===== config.mk =====
export PLATFORM = ihp-sg13g2
export DESIGN_NAME = slice_reader
export DESIGN_NICKNAME = d
export VERILOG_FILES = /design/src/rtl/slice_reader.sv
export SDC_FILE = /design/constraint.sdc
export NUM_CORES = 1
export LEC_CHECK = 0
export BUFFER_PORTS_ARGS = -buffer_cell sg13g2_buf_4
export CAP_MARGIN = 20
export CORE_MARGIN = 25
export CORE_UTILIZATION = 62
export CTS_CLUSTER_SIZE = 5
export DETAILED_ROUTE_END_ITERATION = 7
export GPL_TIMING_DRIVEN = 0
export HOLD_SLACK_MARGIN = 0.02
export PLACE_DENSITY = 0.86
export SKIP_LAST_GASP = 1
export SLEW_MARGIN = 40
export SYNTH_ARGS = -nofsm -noshare
export SYNTH_HDL_FRONTEND = slang
export SYNTH_SLANG_ARGS = --single-unit

===== constraint.sdc =====
create_clock -name clk -period 7.04 [get_ports clk]
set_input_delay 1.056 -clock clk [delete_from_list [all_inputs] [get_ports clk]]
set_output_delay 1.056 -clock clk [all_outputs]
set_load 0.05 [all_outputs]

===== src/rtl/slice_reader.sv =====
// rtl/slice_reader.sv - streams RGB565 slices from the slice RAM to the LED driver through a skid FIFO.
// Optional SLICE_READER_RESYNC_EN: slice_start during READ/DRAIN drops the partial slice and restarts.
module slice_reader #(
  parameter int RAM_ADDR_WIDTH = 32,
  parameter int RAM_DATA_WIDTH = 16,
  parameter int IMAGE_IN_RAM   = 18,
  parameter int IMAGE_WIDTH    = 40,
  parameter int IMAGE_HEIGHT   = 48,
  parameter int RAM_LATENCY    = 2
) (
  input  logic                      clk,
  input  logic                      rst,
  input  logic                      stream_ready,
  input  logic                      slice_start,
  output logic [RAM_ADDR_WIDTH-1:0] ram_addr,
  output logic                      ram_rd_en,
  input  logic [RAM_DATA_WIDTH-1:0] ram_rd_data,
  output logic [RAM_DATA_WIDTH-1:0] px_data,
  output logic                      px_valid,
  input  logic                      px_ready,
  output logic                      px_first,
  output logic                      px_last,
  output logic [4:0]                slice_idx,
  output logic                      overrun
);
  localparam int IMAGE_SIZE = IMAGE_WIDTH * IMAGE_HEIGHT;
  localparam int FIFO_DEPTH = RAM_LATENCY + 2;
  localparam int PW = $clog2(IMAGE_SIZE + 1);
  localparam int CW = $clog2(FIFO_DEPTH + 1);
  localparam int FW = $clog2(FIFO_DEPTH);
  localparam logic [PW-1:0] PIX_LAST = PW'(IMAGE_SIZE - 1);
  localparam logic [4:0] IDX_LAST = 5'(IMAGE_IN_RAM - 1);
  localparam logic [RAM_ADDR_WIDTH-1:0] SLICE_SPAN = RAM_ADDR_WIDTH'(IMAGE_SIZE);
  localparam logic [FW-1:0] PTR_LAST = FW'(FIFO_DEPTH - 1);
  localparam logic [CW-1:0] DEPTH_C = CW'(FIFO_DEPTH);

  typedef enum logic [1:0] {S_IDLE, S_WAIT, S_READ, S_DRAIN} state_t;

  state_t                      state;
  logic [RAM_ADDR_WIDTH-1:0]   slice_base;
  logic [PW-1:0]               pix_rd;
  logic [PW-1:0]               pix_out;
  logic [RAM_LATENCY-1:0]      pipe;
  logic [RAM_DATA_WIDTH-1:0]   mem [FIFO_DEPTH];
  logic [FW-1:0]               wr_ptr, rd_ptr;
  logic [CW-1:0]               fifo_count, fifo_next;
  // pending = reads in flight + words held in the FIFO
  logic [CW-1:0]               pending;

  logic pop, push, busy, start_ok, resync, flush, room, issue, last_pop;
  logic [4:0]                  idx_next;
  logic [RAM_ADDR_WIDTH-1:0]   base_next;

  always_comb begin
    pop       = px_valid && px_ready;
    push      = pipe[RAM_LATENCY-1];
    busy      = (state == S_READ) || (state == S_DRAIN);
    start_ok  = stream_ready && slice_start && (state == S_WAIT);
`ifdef SLICE_READER_RESYNC_EN
    resync    = stream_ready && slice_start && busy;
`else
    resync    = 1'b0;
`endif
    flush     = !stream_ready || resync;
    room      = (pending - CW'(pop)) < DEPTH_C;
    issue     = !flush && (start_ok || ((state == S_READ) && room));
    last_pop  = pop && (pix_out == PIX_LAST);
    idx_next  = (slice_idx == IDX_LAST) ? 5'd0 : slice_idx + 5'd1;
    base_next = (slice_idx == IDX_LAST) ? '0 : slice_base + SLICE_SPAN;
    fifo_next = fifo_count + CW'(push) - CW'(pop);
  end

  assign px_data  = mem[rd_ptr];
  assign px_first = px_valid && (pix_out == '0);
  assign px_last  = px_valid && (pix_out == PIX_LAST);

  always_ff @(posedge clk) begin
    if (push) mem[wr_ptr] <= ram_rd_data;
  end

  always_ff @(posedge clk or posedge rst) begin
    if (rst) begin
      state      <= S_IDLE;
      ram_addr   <= '0;
      ram_rd_en  <= 1'b0;
      px_valid   <= 1'b0;
      slice_idx  <= '0;
      slice_base <= '0;
      overrun    <= 1'b0;
      pix_rd     <= '0;
      pix_out    <= '0;
      pipe       <= '0;
      wr_ptr     <= '0;
      rd_ptr     <= '0;
      fifo_count <= '0;
      pending    <= '0;
    end else begin
      ram_rd_en <= issue;
      if (issue) begin
        ram_addr <= slice_base + RAM_ADDR_WIDTH'(pix_rd);
        pix_rd   <= pix_rd + 1'b1;
      end
      if (stream_ready && slice_start && busy) overrun <= 1'b1;

      // Flush discards the strobe currently on the bus as well as older ones.
      if (flush) begin
        pipe       <= '0;
        wr_ptr     <= '0;
        rd_ptr     <= '0;
        fifo_count <= '0;
        pending    <= '0;
        px_valid   <= 1'b0;
        pix_out    <= '0;
        pix_rd     <= '0;
      end else begin
        pipe[0] <= ram_rd_en;
        for (int i = 1; i < RAM_LATENCY; i++) pipe[i] <= pipe[i-1];
        if (push) wr_ptr <= (wr_ptr == PTR_LAST) ? '0 : wr_ptr + 1'b1;
        if (pop)  rd_ptr <= (rd_ptr == PTR_LAST) ? '0 : rd_ptr + 1'b1;
        fifo_count <= fifo_next;
        px_valid   <= (fifo_next != '0);
        pending    <= pending + CW'(issue) - CW'(pop);
        if (pop) pix_out <= last_pop ? '0 : pix_out + 1'b1;
      end

      if (!stream_ready) begin
        state <= S_IDLE;
      end else if (resync) begin
        state      <= S_READ;
        slice_idx  <= idx_next;
        slice_base <= base_next;
      end else begin
        case (state)
          S_IDLE:  state <= S_WAIT;
          S_WAIT:  if (slice_start) state <= (pix_rd == PIX_LAST) ? S_DRAIN : S_READ;
          S_READ:  if (issue && (pix_rd == PIX_LAST)) state <= S_DRAIN;
          S_DRAIN: if (last_pop) begin
            state      <= S_WAIT;
            slice_idx  <= idx_next;
            slice_base <= base_next;
            pix_rd     <= '0;
          end
          default: state <= S_IDLE;
        endcase
      end
    end
  end
endmodule


===== ihp-sg13g2_excerpts/config.mk =====
# Excerpt of ihp-sg13g2/config.mk
# A value set with ?= is a default, which the design's own settings replace.
export DONT_USE_CELLS += \
sg13g2_lgcp_1 \
sg13g2_sighold \
sg13g2_slgcp_1 \
sg13g2_dfrbp_2
export CORE_MARGIN ?= 17.5
export PLACE_DENSITY ?= 0.65
export MIN_ROUTING_LAYER    ?= Metal2
export MAX_ROUTING_LAYER    ?= Metal5

===== ihp-sg13g2_excerpts/tech.lef =====
# Excerpt of ihp-sg13g2/lef/sg13g2_tech.lef
LAYER Metal2
  TYPE ROUTING ;
  DIRECTION VERTICAL ;
  PITCH 0.48 ;
  WIDTH 0.20 ;
END Metal2
LAYER Metal3
  TYPE ROUTING ;
  DIRECTION HORIZONTAL ;
  PITCH 0.42 ;
  WIDTH 0.20 ;
END Metal3
LAYER Metal4
  TYPE ROUTING ;
  DIRECTION VERTICAL ;
  PITCH 0.48 ;
  WIDTH 0.20 ;
END Metal4
LAYER Metal5
  TYPE ROUTING ;
  DIRECTION HORIZONTAL ;
  PITCH 0.42 ;
  WIDTH 0.20 ;
END Metal5
# Excerpt of ihp-sg13g2/lef/sg13g2_stdcell.lef
SITE CoreSite
  CLASS CORE ;
  SIZE 0.48 BY 3.78 ;
END CoreSite

===== ihp-sg13g2_excerpts/setRC.tcl =====
# Excerpt of ihp-sg13g2/setRC.tcl
# Resistance in kohm and capacitance in pF, per um of wire. Final timing uses extracted values instead.
set_layer_rc -layer Metal2 -resistance 2.53519E-03 -capacitance 1.69121E-04
set_layer_rc -layer Metal3 -resistance 1.54329E-03 -capacitance 1.82832E-04
set_layer_rc -layer Metal4 -resistance 6.31424E-04 -capacitance 1.66454E-04
set_layer_rc -layer Metal5 -resistance 6.84051E-04 -capacitance 8.57431E-05
set_wire_rc -signal -resistance 2.07259E-03 -capacitance 1.73072E-04
set_wire_rc -clock -resistance 2.48603E-03 -capacitance 1.44812E-04

===== ihp-sg13g2_excerpts/cells.lib =====
/* Parts of the Liberty data used for synthesis and timing (excerpt, values as in the source). It
   holds, for a selection of cell families, the type with the most instances after synthesis of run
   1. It also covers part of the worst setup path after layout of run 1. Some of that path's arcs
   have their delay table, in full. Of an arc's conditions, only those that set its delay on the
   path are kept. Everything else is left out. */
/* ihp-sg13g2/lib/sg13g2_stdcell_typ_1p20V_25C.lib */
library (sg13g2_stdcell_typ_1p20V_25C) {
  delay_model : table_lookup;
  capacitive_load_unit (1,pf);
  leakage_power_unit : "1pW";
  time_unit : "1ns";
  voltage_unit : "1V";
  nom_temperature : 25;
  nom_voltage : 1.2;
  operating_conditions (sg13g2_stdcell_typ_1p20V_25C) {
    process : 1;
    temperature : 25;
    voltage : 1.2;
  }
  lu_table_template (TIMING_DELAY_7x7ds1) {
    variable_1 : input_net_transition;
    variable_2 : total_output_net_capacitance;
  }
  cell (sg13g2_buf_1) {
    area : 7.2576;
    cell_leakage_power : 110.317;
    pin (X) {
      direction : "output";
      function : "A";
      timing () {
        related_pin : "A";
        timing_sense : positive_unate;
        timing_type : combinational;
        cell_rise (TIMING_DELAY_7x7ds1) {
          index_1 ("0.0186, 0.0966, 0.174, 0.3294, 0.6408, 1.263, 2.5074");
          index_2 ("0.001, 0.0234, 0.039, 0.0648, 0.108, 0.18, 0.3");
          values ( \
            "0.0497009, 0.115315, 0.158891, 0.230819, 0.350969, 0.551218, 0.884669", \
            "0.0829743, 0.149228, 0.192875, 0.26469, 0.385024, 0.585176, 0.91895", \
            "0.103788, 0.170779, 0.214343, 0.286279, 0.406452, 0.606907, 0.940268", \
            "0.132908, 0.202704, 0.246186, 0.317797, 0.437829, 0.63809, 0.971759", \
            "0.172056, 0.249008, 0.292117, 0.363637, 0.483223, 0.683356, 1.01661", \
            "0.224761, 0.315172, 0.358203, 0.429152, 0.5489, 0.747993, 1.08054", \
            "0.295565, 0.406667, 0.45348, 0.525325, 0.64542, 0.845755, 1.1786" \
          );
        }
      }
    }
    pin (A) {
      direction : "input";
      capacitance : 0.00226339;
      rise_capacitance : 0.00229273;
      fall_capacitance : 0.00223405;
    }
  }
  cell (sg13g2_dfrbpq_1) {
    area : 48.9888;
    cell_leakage_power : 510.516;
    pin (Q) {
      direction : "output";
      function : "IQ";
    }
    pin (CLK) {
      direction : "input";
      capacitance : 0.00276968;
      rise_capacitance : 0.00296935;
      fall_capacitance : 0.00253673;
    }
    pin (D) {
      direction : "input";
      capacitance : 0.00141962;
      rise_capacitance : 0.00140953;
      fall_capacitance : 0.00142972;
    }
    pin (RESET_B) {
      direction : "input";
      capacitance : 0.00508666;
      rise_capacitance : 0.00509659;
      fall_capacitance : 0.00507838;
    }
    ff (IQ,IQN) {
      clear : "RESET_B'";
      clocked_on : "CLK";
      next_state : "D";
    }
  }
  cell (sg13g2_mux2_1) {
    area : 18.144;
    cell_leakage_power : 246.339;
    pin (X) {
      direction : "output";
      function : "(!S*A0)+(S*A1)";
    }
    pin (A0) {
      direction : "input";
      capacitance : 0.00278055;
      rise_capacitance : 0.00282301;
      fall_capacitance : 0.00273808;
    }
    pin (A1) {
      direction : "input";
      capacitance : 0.00288461;
      rise_capacitance : 0.0029269;
      fall_capacitance : 0.00284232;
    }
    pin (S) {
      direction : "input";
      capacitance : 0.00505031;
      rise_capacitance : 0.00509659;
      fall_capacitance : 0.00500403;
    }
  }
  cell (sg13g2_mux4_1) {
    area : 38.1024;
    pin (X) {
      direction : "output";
      function : "(A0*(!S0*!S1))+(A1*(S0*!S1))+(A2*(!S0*S1))+(A3*(S0*S1))";
      timing () {
        related_pin : "S0";
        timing_sense : negative_unate;
        timing_type : combinational;
        when : "(A2 * !A3 * S1)";
        cell_fall (TIMING_DELAY_7x7ds1) {
          index_1 ("0.0186, 0.0966, 0.174, 0.3294, 0.6408, 1.263, 2.5074");
          index_2 ("0.001, 0.0234, 0.039, 0.0648, 0.108, 0.18, 0.3");
          values ( \
            "0.194835, 0.275779, 0.316005, 0.376246, 0.473544, 0.633285, 0.898353", \
            "0.234428, 0.315231, 0.355565, 0.416041, 0.513167, 0.672991, 0.938279", \
            "0.259685, 0.3404, 0.380296, 0.440952, 0.538142, 0.697789, 0.963171", \
            "0.296848, 0.377372, 0.417106, 0.477745, 0.574825, 0.734406, 0.999884", \
            "0.352369, 0.433161, 0.472763, 0.533236, 0.630368, 0.789764, 1.05485", \
            "0.432988, 0.514317, 0.554269, 0.61458, 0.711835, 0.871289, 1.13639", \
            "0.545097, 0.628162, 0.66899, 0.729649, 0.827378, 0.987331, 1.25271" \
          );
        }
      }
    }
    pin (A0) {
      direction : "input";
      capacitance : 0.0027824;
      rise_capacitance : 0.00282588;
      fall_capacitance : 0.00273892;
    }
    pin (A1) {
      direction : "input";
      capacitance : 0.00275974;
      rise_capacitance : 0.00280055;
      fall_capacitance : 0.00271894;
    }
    pin (A2) {
      direction : "input";
      capacitance : 0.00278105;
      rise_capacitance : 0.0028228;
      fall_capacitance : 0.0027393;
    }
    pin (A3) {
      direction : "input";
      capacitance : 0.00284281;
      rise_capacitance : 0.00288339;
      fall_capacitance : 0.00280222;
    }
    pin (S0) {
      direction : "input";
      capacitance : 0.00824878;
      rise_capacitance : 0.00983066;
      fall_capacitance : 0.0066669;
    }
    pin (S1) {
      direction : "input";
      capacitance : 0.00501805;
      rise_capacitance : 0.0050733;
      fall_capacitance : 0.0049628;
    }
  }
  cell (sg13g2_nand2_1) {
    area : 7.2576;
    cell_leakage_power : 81.2456;
    pin (Y) {
      direction : "output";
      function : "!(A*B)";
    }
    pin (A) {
      direction : "input";
      capacitance : 0.00288593;
      rise_capacitance : 0.00292764;
      fall_capacitance : 0.00284422;
    }
    pin (B) {
      direction : "input";
      capacitance : 0.00297812;
      rise_capacitance : 0.00309603;
      fall_capacitance : 0.0028602;
    }
  }
  cell (sg13g2_o21ai_1) {
    area : 9.072;
    cell_leakage_power : 126.64;
    pin (Y) {
      direction : "output";
      function : "!((A1+A2)*B1)";
    }
    pin (A1) {
      direction : "input";
      capacitance : 0.00337155;
      rise_capacitance : 0.00346418;
      fall_capacitance : 0.00327892;
    }
    pin (A2) {
      direction : "input";
      capacitance : 0.0033406;
      rise_capacitance : 0.00352754;
      fall_capacitance : 0.00315366;
    }
    pin (B1) {
      direction : "input";
      capacitance : 0.00320963;
      rise_capacitance : 0.00329962;
      fall_capacitance : 0.00311964;
    }
  }
}

### After elaboration in Yosys (flattened, before gate mapping)

Memory sizes are Yosys's and may differ from the RTL's.
Index checks and enable logic that the tools add are counted.

| word-level totals | value |
|---|---|
| flip-flop bits (word level) | 108 |
| input bits | 21 |
| memory bits (writable) | 64 |
| memories | 1 |
| output and inout bits | 58 |

Memories:

| name | words | bits a word | read ports | clocked after memory_dff | write ports | RTL line | text |
|---|---|---|---|---|---|---|---|
| mem | 4 | 16 | 1 | 0 | 1 | 44 | `logic [RAM_DATA_WIDTH-1:0] mem [FIFO_DEPTH];` |

| cells by class | value |
|---|---|
| reduce and logical (&&, ||, !) cells | 17 |
| muxes and demuxes | 28 |
| magnitude comparators | 1 |
| equality and inequality tests | 13 |
| add/subtract/negate cells | 12 |

Operators with widths:

| operator | number |
|---|---|
| $mux W11 | 8 |
| $add A32 B11 Y32 | 1 |
| $add A32 B11 Y32 const B | 1 |
| $mux W32 | 1 |
| $add A11 B1 Y11 const B | 2 |
| $eq A11 B11 Y1 const B | 2 |
| $mux W2 | 11 |
| $logic_not A11 Y1 | 1 |
| $logic_and A1 B1 Y1 | 10 |
| $sub A3 B1 Y3 | 3 |
| $eq A2 B2 Y1 const B | 4 |
| $pmux W2 S4 | 1 |
| $add A3 B1 Y3 | 2 |
| $mux W3 | 2 |
| $ne A3 B3 Y1 const B | 2 |
| $reduce_and A3 Y1 | 2 |
| $add A5 B1 Y5 const B | 1 |
| $eq A5 B5 Y1 const B | 1 |
| $mux W5 | 1 |
| $add A2 B1 Y2 const B | 2 |
| $mux W1 | 4 |
| $ne A2 B1 Y1 const B | 2 |
| $lt A3 B3 Y1 const B | 1 |
| $ne A3 B2 Y1 const B | 1 |
| 4 further kinds | 5 |

### Depth between registers and ports, before layout

Gate-level depths: netlist of run 1.

| depth | value |
|---|---|
| depth in word-level cells | 11 |
| gate-level depth with buffers | 9 |

### Worst setup path before layout of run 1

No wires, ideal clock.

| path | value |
|---|---|
| kind | register to output |
| start point | register rd_ptr[0] |
| end point | output port px_data[10] |
| slack | 4726 ps |
| arrival | 1258 ps |
| data required time | 5984 ps |
| cell stages (with the launch flop) | 4 |
| cell sequence | dfrbpq_1 > buf_1 > buf_1 > mux4_1 |

| on the way | value |
|---|---|
| longest elaborated chain between the ends | 1 |

Ends and longest elaborated chain:

| item | RTL line | text |
|---|---|---|
| from (decl) | 45 | `logic [FW-1:0] wr_ptr, rd_ptr;` |
| from (signal assigned) | 119 | `if (pop) rd_ptr <= (rd_ptr == PTR_LAST) ? '0 : rd_ptr + 1'b1;` |
| $mem_v2 Z4 W16 | - |  |
| to (decl) | 18 | `output logic [RAM_DATA_WIDTH-1:0] px_data,` |

No other way between the ends.

### Worst setup path after layout of run 1

| path | value |
|---|---|
| start point | register rd_ptr[0] |
| end point | output port px_data[6] |

The elaborated chain is that of the path after synthesis.

### The excerpt's cells in the synthesized netlist of run 1

Instances and area:

| cell | number | total area (µm²) |
|---|---|---|
| dfrbpq_1 | 165 | 8083.2 |
| mux2_1 | 74 | 1342.7 |
| nand2_1 | 71 | 515.3 |
| o21ai_1 | 67 | 607.8 |
| buf_1 | 58 | 420.9 |
| mux4_1 | 16 | 609.6 |
| other types (28) | 308 | 3149.7 |
| all cells | 759 | 14729.2 |

### Cell delays on the worst setup path of the routed design of run 1

Loads are pin plus wire capacitance. Wire resistance can move a delay away from a plain table lookup.

| launch | value |
|---|---|
| kind | register to output |
| launch clock arrival | 0.3506 ns |

Arc by arc:

| cell | pins | edge in and out | input wire delay (ns) | input transition (ns) | fanout | output load (pF) | cell delay (ns) |
|---|---|---|---|---|---|---|---|
| dfrbpq_1 | CLK->Q | rise->rise | 0.0000 | 0.0251 | 1 | 0.0061 | 0.1744 |
| buf_1 | A->X | rise->rise | 0.0001 | 0.0356 | 2 | 0.0163 | 0.1018 |
| buf_1 | A->X | rise->rise | 0.0000 | 0.0743 | 8 | 0.0928 | 0.3312 |
| buf_1 | A->X | rise->rise | 0.0007 | 0.3801 | 3 | 0.0326 | 0.2357 |
| buf_1 | A->X | rise->rise | 0.0002 | 0.1404 | 8 | 0.1021 | 0.3800 |
| mux4_1 | S0->X | rise->fall | 0.0003 | 0.4173 | 1 | 0.0134 | 0.3568 |
| buf_4 | A->X | fall->fall | 0.0003 | 0.0768 | 1 | 0.0552 | 0.1275 |

| at the end point | value |
|---|---|
| arrival | 2.0610 ns |
| data required time | 5.9840 ns |
| slack | 3.9230 ns |

==> results of run 1 <==
## through the flow
step / instances / power (mW) / area (um2) / setup slack (ps) / hold slack, ps
floorplan: 822 / 1.65 / 15200 / 4040 / 249
global placement: 900 / 1.76 / 16300 / 3380 / 252
detailed placement: 951 / 1.77 / 16700 / 3900 / 259
CTS: 1005 / 2.77 / 18200 / 3900 / 257
global route: 1005 / 2.84 / 18200 / 3860 / 139
finish: 1005 / 2.76 / 18200 / 3920 / 228
## placed cells by master (no fill, tap or decap)
cell / netlist / final
nor2b_1: 9 / 9
xnor2_1: 39 / 39
nor2_2: 1 / 1
and2_1: 8 / 8
buf_1: 58 / 109
a21oi_1: 26 / 26
a22oi_1: 3 / 3
nand3_1: 22 / 22
nand2_1: 71 / 71
or2_1: 3 / 3
buf_2: 5 / 5
mux4_1: 16 / 16
xor2_1: 18 / 18
nand3b_1: 11 / 11
nand4_1: 14 / 14
nor3_1: 28 / 28
or3_1: 2 / 2
nor4_1: 12 / 12
mux2_1: 74 / 74
a221oi_1: 2 / 2
tiehi: 1 / 64
nand2_2: 2 / 2
nor2_1: 54 / 54
o21ai_1: 67 / 67
a21o_1: 7 / 7
buf_4: 1 / 79
nor3_2: 1 / 1
nor4_2: 1 / 1
inv_1: 20 / 25
and3_1: 3 / 3
buf_8: 2 / 35
buf_16: 0 / 16
dfrbpq_1: 165 / 165
nand2b_1: 11 / 11
and4_1: 2 / 2
## layer usage
| layer | vias up | GRT usage [%] | wire length (um) |
|---|---|---|---|
| Metal3 | 198 | 14.2 | 12600 |
| Metal2 | 3071 | 24.9 | 16100 |
| Metal5 | - | 0 | 7 |
| Metal4 | 2 | 0.116 | 1130 |
| Metal1 | 3186 | - | - |
## final timing paths
path | end | depth (start not counted) | from
worst max-delay path | px_data[6] | 6 | rd_ptr[0]
worst min-delay path | pipe[1] | 1 | pipe[0]
worst max register to register | ram_addr[1] | 11 | px_valid
worst min register to register | pipe[1] | 1 | pipe[0]
max in group asynchronous | slice_base[23] | 6 | rst
min in group asynchronous | ram_rd_en | 4 | rst
## flip-flops by register name, indices dropped and copies added (netlist names)
signal and flops:
pending 3, wr_ptr 2, pix_out 11, ram_rd_en 1, pix_rd 11, overrun 1
mem 64, slice_base 25, rd_ptr 2, fifo_count 3, slice_idx 5, px_valid 1
ram_addr 32, state 2, pipe 2
## logic make-up after synthesis
kind of cell           Yosys count  synth area share [%]
multiplexers                    90                  13.3
other                            1                0.0493
flip-flops                     165                  54.9
buffers and inverters           86                  4.32
XOR/XNOR                        57                  5.62
AO/OA/AOI/OAI                  105                  6.75
AND/OR/NAND/NOR                255                  15.1
## where the power goes
group	switching [mW]	internal [mW]	total (mW)
registers	0.0349	1.36	1.40
logic	0.205	0.168	0.373
clock network	0.314	0.676	0.990
## cell type report
type | instances | area (um2) | area share (%)
inverters | 20 | 109 | 0.597
tie cells | 64 | 464 | 2.55
plain buffers | 66 | 528 | 2.90
repair buffers | 129 | 1500 | 8.25
clock inverters | 5 | 27.2 | 0.149
flip-flops and latches | 165 | 8080 | 44.4
multi-input cells | 507 | 6000 | 32.9
clock buffers | 49 | 1500 | 8.26
## worst register-to-register path, stage delays in order (launching register included)
cell	delay, ps
dfrbpq_1	240
and2_1	110
buf_2	90
buf_1	190
nand2_1	130
a221oi_1	150
buf_1	180
buf_1	150
buf_1	210
buf_1	200
buf_1	280
mux2_1	220
==> flow_summary.toml, run 1 <==
[status]
status = "complete, but fails checks"
violations = "max-fanout violations"

[grt]
antenna_found_initial = 0
grt_pass1_wl_mm = 45.9
grt_pass1_vias = 6438
grt.total_usage_pct = 9.52
grt_max_degree = 17
grt-ovfl-total = 0

[logic_synthesis]
syn_inst = 759
synth_commonest_cells = "dfrbpq_1 (165), mux2_1 (74), nand2_1 (71)"
post-synth-top-count-cell = "dfrbpq_1"
postSynthAreaPerCell_um2 = 19.4
ys_seq_area_share_pct = 54.9
synth.area.top_cells = "dfrbpq_1 (55%), mux2_1 (9.1%), mux4_1 (4.1%)"
synth_cell_type_count = 34
ys_seq_elements = 165
synth_top_area_share_pct = 54.9
ys.flop_type = "dfrbpq_1"
yosysWarnings = 1
syn-cell-area_um2 = 14700
synth_top_cell_by_area = "dfrbpq_1"

[final_layout]
area_growth_pct = 23.7
antenna_cells = 0
postLayoutCoreUtil_pct = 78.5
fill_cells = 875
fin_nets = 1023
drive_gt1_share_pct = 13.9

[clock_tree]
holdBufCountCts = 0
cts_setup_buffers = 0
cts_resized = 0
htreeDepth = 5
cts_num_sinks = 165
cts_root_buf = "buf_8"
clk_path_buf_depth = 3
clkLatencyLatePin_ps = 390
cts_tree = "done"
cts_made_buffers = 49
cts.clk_slew.worst_paths_ps = 30

[place]
port_buffers = 78
place.gp.congestion = 0.513
hpwlAfterDp_mm = 20.9

[die]
die_w_um = 204
ios = 79
tap_cells = 0
die_area_um2 = 41700
die_h_um = 204
start_util_pct = 63.4
coreArea_um2 = 23200
rows = 40

[power]
ir_drop_mv = 2.82
power.density_nw_per_um2 = 152
p_leak_nw = 459

[setup_path]
slowest_delay_ps = 380
r2r_slack_ps = 4790
cp_max_fo = 8
crit_family = "buffers and inverters"
criticalPathCategory = "flip-flop to output pin"
cp-end-kind = "output pin"
crit_arrival_ps = 2060
cp_cell_sequence = "buf_1 -> buf_1 -> buf_1 -> buf_1 -> mux4_1 -> buf_4"
critical_path_required_ps = 5980
crit_buf_inv = 5
worst_path_most_repeated_cell = "buf_1"
cpMaxStageDelayCell = "buf_1"
critPathLaunchType = "flip-flop"

[route]
wl_mm = 29.8
wl_per_cell_um = 29.7
drt_pass1_iterations = 4
drt_iter0_markers = 420
vias = 6457
drc_errors = 0
vias_per_cell = 6.42
drtAntennaViolNets = 0

[sta]
slew_headroom_pct = 77.6
setup_viol = 0
fmax_ghz = 0.321
rsz0062_at_grt = "false"
maxSlewViolCount = 0
max_slew.worst_pin.slew_ps = 562
min_period_ps = 3120
drv_fanout = 1
final-hold-violation-count = 0
finClkSkew_ps = 42.3
finalSetupTns_ps = 0
period_share_pct = 44.3

[run]
drv_cap = 0

[hold_path]
hp-class = "flip-flop to flip-flop"
(Power assumes the default switching activity.)
==> inputs of run 2 (changes only) <==
--- a/config.mk
+++ b/config.mk
@@ -8,12 +8,12 @@
 export BUFFER_PORTS_ARGS = -buffer_cell sg13g2_buf_4
 export CAP_MARGIN = 20
 export CORE_MARGIN = 25
-export CORE_UTILIZATION = 62
+export CORE_UTILIZATION = 59
 export CTS_CLUSTER_SIZE = 5
 export DETAILED_ROUTE_END_ITERATION = 7
 export GPL_TIMING_DRIVEN = 0
 export HOLD_SLACK_MARGIN = 0.02
-export PLACE_DENSITY = 0.86
+export PLACE_DENSITY = 0.82
 export SKIP_LAST_GASP = 1
 export SLEW_MARGIN = 40
 export SYNTH_ARGS = -nofsm -noshare
==> constraint.sdc (replaced) <==
create_clock -name clk -period 3.05 [get_ports clk]
set_input_delay 0.4575 -clock clk [delete_from_list [all_inputs] [get_ports clk]]
set_output_delay 0.4575 -clock clk [all_outputs]
set_load 0.05 [all_outputs]
==> run 2 against run 1 <==
  * The flow still finishes with violations (max-fanout violations)
  * Sequential cell count unchanged
  * Hold slack better by 33 ps
  * Wire length down 6.5%
  * Largest cell class unchanged
  * Largest power group unchanged
==> flow_summary.toml, run 2 (synthesis results as in run 1) <==
[route]
wl_mm = 27.9
vias_per_cell = 6.29
drtAntennaViolNets = 0
drt_pass1_iterations = 5
wl_per_cell_um = 27.7
drc_errors = 0
vias = 6318
drt_iter0_markers = 333

[final_layout]
antenna_cells = 0
final_common_cell = "dfrbpq_1"
final_cell_mix = "dfrbpq_1 (165), buf_1 (109), buf_4 (79)"
final_area_um2 = 18200
area_growth_pct = 23.7
postLayoutCoreUtil_pct = 74.7
drive_gt1_share_pct = 13.9
fin_nets = 1023
top_regs = "mem x64, ram_addr x32, slice_base x25"
regMostFlops = "mem"
fin_cells = 1005
largest_reg_flops = 64

[place]
post_dp_cell_area_um2 = 16700
hpwlAfterDp_mm = 20.3
place_inst = 951
port_buffers = 78
place.gp.congestion = 0.495

[clock_tree]
cts_tree = "done"
htreeDepth = 5
cts.clk_slew.worst_paths_ps = 30
cts_resized = 0
cts_root_buf = "buf_8"
holdBufCountCts = 0
clk_path_buf_depth = 3
clkLatencyLatePin_ps = 370
cts_setup_buffers = 0
cts_num_sinks = 165
cts_made_buffers = 49

[die]
die_h_um = 208
rows = 41
ios = 79
coreArea_um2 = 24400
tap_cells = 0
die_area_um2 = 43300
start_util_pct = 60.4
die_w_um = 208

[sta]
final-hold-violation-count = 0
rsz0062_at_grt = "false"
drv_fanout = 1
setup_viol = 0
max_slew.worst_pin.slew_ps = 591
slew_headroom_pct = 76.4
fmax_ghz = 0.399
maxSlewViolCount = 0
period_share_pct = 82.1
finClkSkew_ps = 7.02
min_period_ps = 2510

[setup_path]
cp-end-kind = "output pin"
criticalPathCategory = "flip-flop to output pin"
slowest_delay_ps = 380
crit_buf_inv = 5
crit_family = "buffers and inverters"
cp_cell_sequence = "buf_1 -> buf_1 -> buf_1 -> buf_1 -> mux4_1 -> buf_4"
cp_max_fo = 8
crit_arrival_ps = 2050
critical_path_required_ps = 2590
worst_path_most_repeated_cell = "buf_1"
critPathLaunchType = "flip-flop"
cpMaxStageDelayCell = "buf_1"

[power]
p_leak_nw = 531
p_total_mw = 6.33
swShare_pct = 19.5
power.density_nw_per_um2 = 347
power_frac_comb_pct = 13.5
ir_drop_mv = 4.19
p_int_mw = 5.09
clkPwrFrac_pct = 35.7
power_frac_seq_pct = 50.8
p_switching_mw = 1.24

[hold_path]
hp-class = "flip-flop to flip-flop"

[grt]
grt-ovfl-total = 0
grt_pass1_wl_mm = 43.4
grt.total_usage_pct = 8.73
antenna_found_initial = 0
grt_pass1_vias = 6417
grt_max_degree = 17

[run]
drv_cap = 0

[status]
violations = "max-fanout violations"
status = "complete, but fails checks"
## run 2: cell counts in the layout (fill, tap and decap cells not counted)
Identical to the previous run, type by type.
## run 2: metrics by stage
| step | setup WS [ps] | setup TNS, ps | hold WS [ps] |
|---|---|---|---|
| final | 545 | 0 | 262 |
| after global routing | 395 | 0 | 254 |
| after CTS | 493 | 0 | 261 |
| after detailed placement | 573 | 0 | 254 |
| after global placement | -73.7 | -3780 | 251 |
| after floorplan | 646 | 0 | 249 |
## run 2: final timing paths
path                       slack [ps]            to  startpoint  cells after the start
setup / recovery                  540    px_data[9]   rd_ptr[0]                      6
hold / removal                    260       pipe[1]     pipe[0]                      1
setup reg to reg                  840   ram_addr[1]    px_valid                     11
hold reg to reg                   260       pipe[1]     pipe[0]                      1
max in group asynchronous        1780  ram_addr[17]         rst                      6
min in group asynchronous         650     wr_ptr[0]         rst                      4
## run 2: metal layers
metal	vias up	global-route usage (%)	wire [um]
Metal1	3185	-	-
Metal2	2940	22.9	15200
Metal3	184	12.9	11600
Metal4	9	0.298	1070
Metal5	-	0	34
## run 2: cell type report
class,instances,area [um2]
flip-flops and latches,165,8080
clock inverters,5,27.2
clock buffers,49,1500
repair buffers,129,1500
multi-input cells,507,6000
inverters,20,109
tie cells,64,464
fillers,971,6180
plain buffers,66,528
## run 2: power by group through the flow
stage	clock, mW	sequential [mW]	combinational (mW)
3_3_place_gp	0	3.24	0.827
2_1_floorplan	0	3.27	0.534
4_1_cts	2.27	3.22	0.863
5_1_grt	2.37	3.23	0.909
3_5_place_dp	0	3.24	0.855
6_report	2.26	3.22	0.852
==> inputs of run 3 (changes only) <==
--- a/config.mk
+++ b/config.mk
@@ -5,15 +5,16 @@
 export SDC_FILE = /design/constraint.sdc
 export NUM_CORES = 1
 export LEC_CHECK = 0
+export ABC_AREA = 1
 export BUFFER_PORTS_ARGS = -buffer_cell sg13g2_buf_4
 export CAP_MARGIN = 20
 export CORE_MARGIN = 25
-export CORE_UTILIZATION = 59
+export CORE_UTILIZATION = 53
 export CTS_CLUSTER_SIZE = 5
 export DETAILED_ROUTE_END_ITERATION = 7
 export GPL_TIMING_DRIVEN = 0
 export HOLD_SLACK_MARGIN = 0.02
-export PLACE_DENSITY = 0.82
+export PLACE_DENSITY = 0.78
 export SKIP_LAST_GASP = 1
 export SLEW_MARGIN = 40
 export SYNTH_ARGS = -nofsm -noshare
==> constraint.sdc (replaced) <==
create_clock -name clk -period 2.3 [get_ports clk]
set_input_delay 0.345 -clock clk [delete_from_list [all_inputs] [get_ports clk]]
set_output_delay 0.345 -clock clk [all_outputs]
set_load 0.05 [all_outputs]
==> run 3 against run 2 <==
  * The run still ends with max-fanout violations unresolved
  * Cell count grew 21%
  * Combinational power grew 110%
  * Non-clock buffer count shrank 20
  * Wire length grew 9.7%
  * Clock power grew 33%
  * Register-to-register slack lost 580 ps
  * Utilization shrank 7.0 points
  * Highest routed layer unchanged
==> flow_summary.toml, run 3 <==
[sta]
maxSlewViolCount = 0
period_share_pct = 91.0
setup_viol = 0
finClkSkew_ps = 8.34
final-hold-violation-count = 0
setup_slack_ps = 207
min_period_ps = 2090
drv_fanout = 1
max_slew.worst_pin.slew_ps = 273
slew_headroom_pct = 89.1
finalSetupTns_ps = 0
rsz0062_at_grt = "false"
hold_slack_ps = 172
fmax_ghz = 0.478

[route]
vias = 7227
wl_per_cell_um = 25.1
drt_iter0_markers = 406
drt_pass1_iterations = 5
wl_mm = 30.6
drtAntennaViolNets = 0
drc_errors = 0
vias_per_cell = 5.94

[die]
rows = 43
die_w_um = 217
die_area_um2 = 47000
die_h_um = 217
coreArea_um2 = 27000
start_util_pct = 54.7
tap_cells = 0
ios = 79

[final_layout]
area_growth_pct = 23.6
fill_cells = 1289
antenna_cells = 0
final_area_um2 = 18300
regMostFlops = "mem"
postLayoutCoreUtil_pct = 67.6
fin_nets = 1235
final_common_cell = "nand2_1"
fin_cells = 1217
drive_gt1_share_pct = 13.7
multi_input_comb_area_um2 = 5560
largest_reg_flops = 64
final_cell_mix = "nand2_1 (177), dfrbpq_1 (165), inv_1 (127)"
top_regs = "mem x64, ram_addr x32, slice_base x25"
regArea_um2 = 8080

[setup_path]
critPathLaunchType = "flip-flop"
critical_path_required_ps = 1960
cp-end-kind = "output pin"
cp_max_fo = 8
criticalPathCategory = "flip-flop to output pin"
crit_arrival_ps = 1750

[clock_tree]
cts_resized = 1
clkLatencyLatePin_ps = 370
cts.clk_slew.worst_paths_ps = 30
htreeDepth = 5
cts_root_buf = "buf_8"
cts_num_sinks = 165
holdBufCountCts = 0
cts_tree = "done"
clk_path_buf_depth = 3
cts_made_buffers = 49
cts_setup_buffers = 0

[place]
place_inst = 1163
port_buffers = 77
post_dp_cell_area_um2 = 16700
hpwlAfterDp_mm = 23.1
place.gp.congestion = 0.500
pre_cts_slack_ps = -193

[status]
status = "complete, but fails checks"
violations = "max-fanout violations"

[power]
ir_drop_mv = 16.9
power.density_nw_per_um2 = 507
p_leak_nw = 674
p_total_mw = 9.26

[grt]
grt-ovfl-total = 0
grt_max_degree = 17
grt_pass1_vias = 7182
grt.total_usage_pct = 8.57
grt_pass1_wl_mm = 47.6
antenna_found_initial = 0

[logic_synthesis]
syn_inst = 971
ys_seq_elements = 165
syn-cell-area_um2 = 14800
post-synth-top-count-cell = "nand2_1"
ys_seq_area_share_pct = 54.8
synth.area.top_cells = "dfrbpq_1 (55%), nand2_1 (8.7%), o21ai_1 (6.0%)"
yosysWarnings = 1
postSynthAreaPerCell_um2 = 15.2
ys.flop_type = "dfrbpq_1"
synth_top_area_share_pct = 54.8
synth_top_cell_by_area = "dfrbpq_1"
synth_commonest_cells = "nand2_1 (177), dfrbpq_1 (165), inv_1 (122)"
synth_cell_type_count = 35

[hold_path]
hp-class = "input pin to flip-flop"

[run]
drv_cap = 0
-- run 3: changes by cell type after synthesis, moves of 14 or more --
cell | previous run | this run
nor2_1 | 54 | 88
inv_1 | 20 | 122
o21ai_1 | 67 | 97
a21oi_1 | 26 | 89
nand3_1 | 22 | 37
buf_1 | 58 | 32
a22oi_1 | 3 | 17
nand2_1 | 71 | 177
xnor2_1 | 39 | 21
mux4_1 | 16 | 0
mux2_1 | 74 | 1
nor3_1 | 28 | 43
-- run 3: cell families (layout without fill, tap and decap cells) --
| kind of cell | Yosys count | count (layout) | synth area share, % |
|---|---|---|---|
| simple gates | 396 | 396 | 21.7 |
| xor+xnor | 26 | 26 | 2.56 |
| flops | 165 | 165 | 54.8 |
| other cells | 1 | 64 | 0.0492 |
| buf+inv | 172 | 355 | 7.51 |
| mux | 1 | 1 | 0.123 |
| compound gates | 210 | 210 | 13.3 |
-- run 3: final cells by class --
class	count	share of cell area, %
sequential	165	44.3
timing repair buffer	129	8.23
clock buffer	49	8.24
multi-input combinational	633	30.5
inverter	126	3.88
tie	64	2.54
clock inverter	5	0.149
buffer	46	2.20
-- run 3: worst max-delay path, stage by stage, from the launching register on --
cell and delay [ps]:
dfrbpq_1 170, buf_1 90, buf_1 170, inv_1 190, buf_1 140, buf_1 210
a21oi_1 80, a22oi_1 160, buf_4 180
-- run 3: worst paths after layout --
path	cells past startpoint	slack, ps	endpoint	start
min reg2reg	2	260	pipe[1]	pipe[0]
max reg2reg	17	260	ram_addr[10]	px_valid
max in group asynchronous	6	1100	ram_addr[27]	rst
max	8	210	px_data[13]	rd_ptr[1]
min in group asynchronous	3	380	wr_ptr[1]	rst
min	3	170	overrun	slice_start
-- run 3: power breakdown --
part           internal [mW]  switching (mW)
registers               4.28           0.149
clock network           2.07           0.945
logic                  0.642            1.17
total                   6.99            2.27
-- run 3: metal layers --
metal / track usage [%] / up-vias / wire, um
Metal1: - / 3710 / -
Metal2: 21.5 / 3290 / 16100
Metal3: 13.5 / 218 / 13100
Metal4: 0.129 / 9 / 1350
Metal5: 0 / - / 68
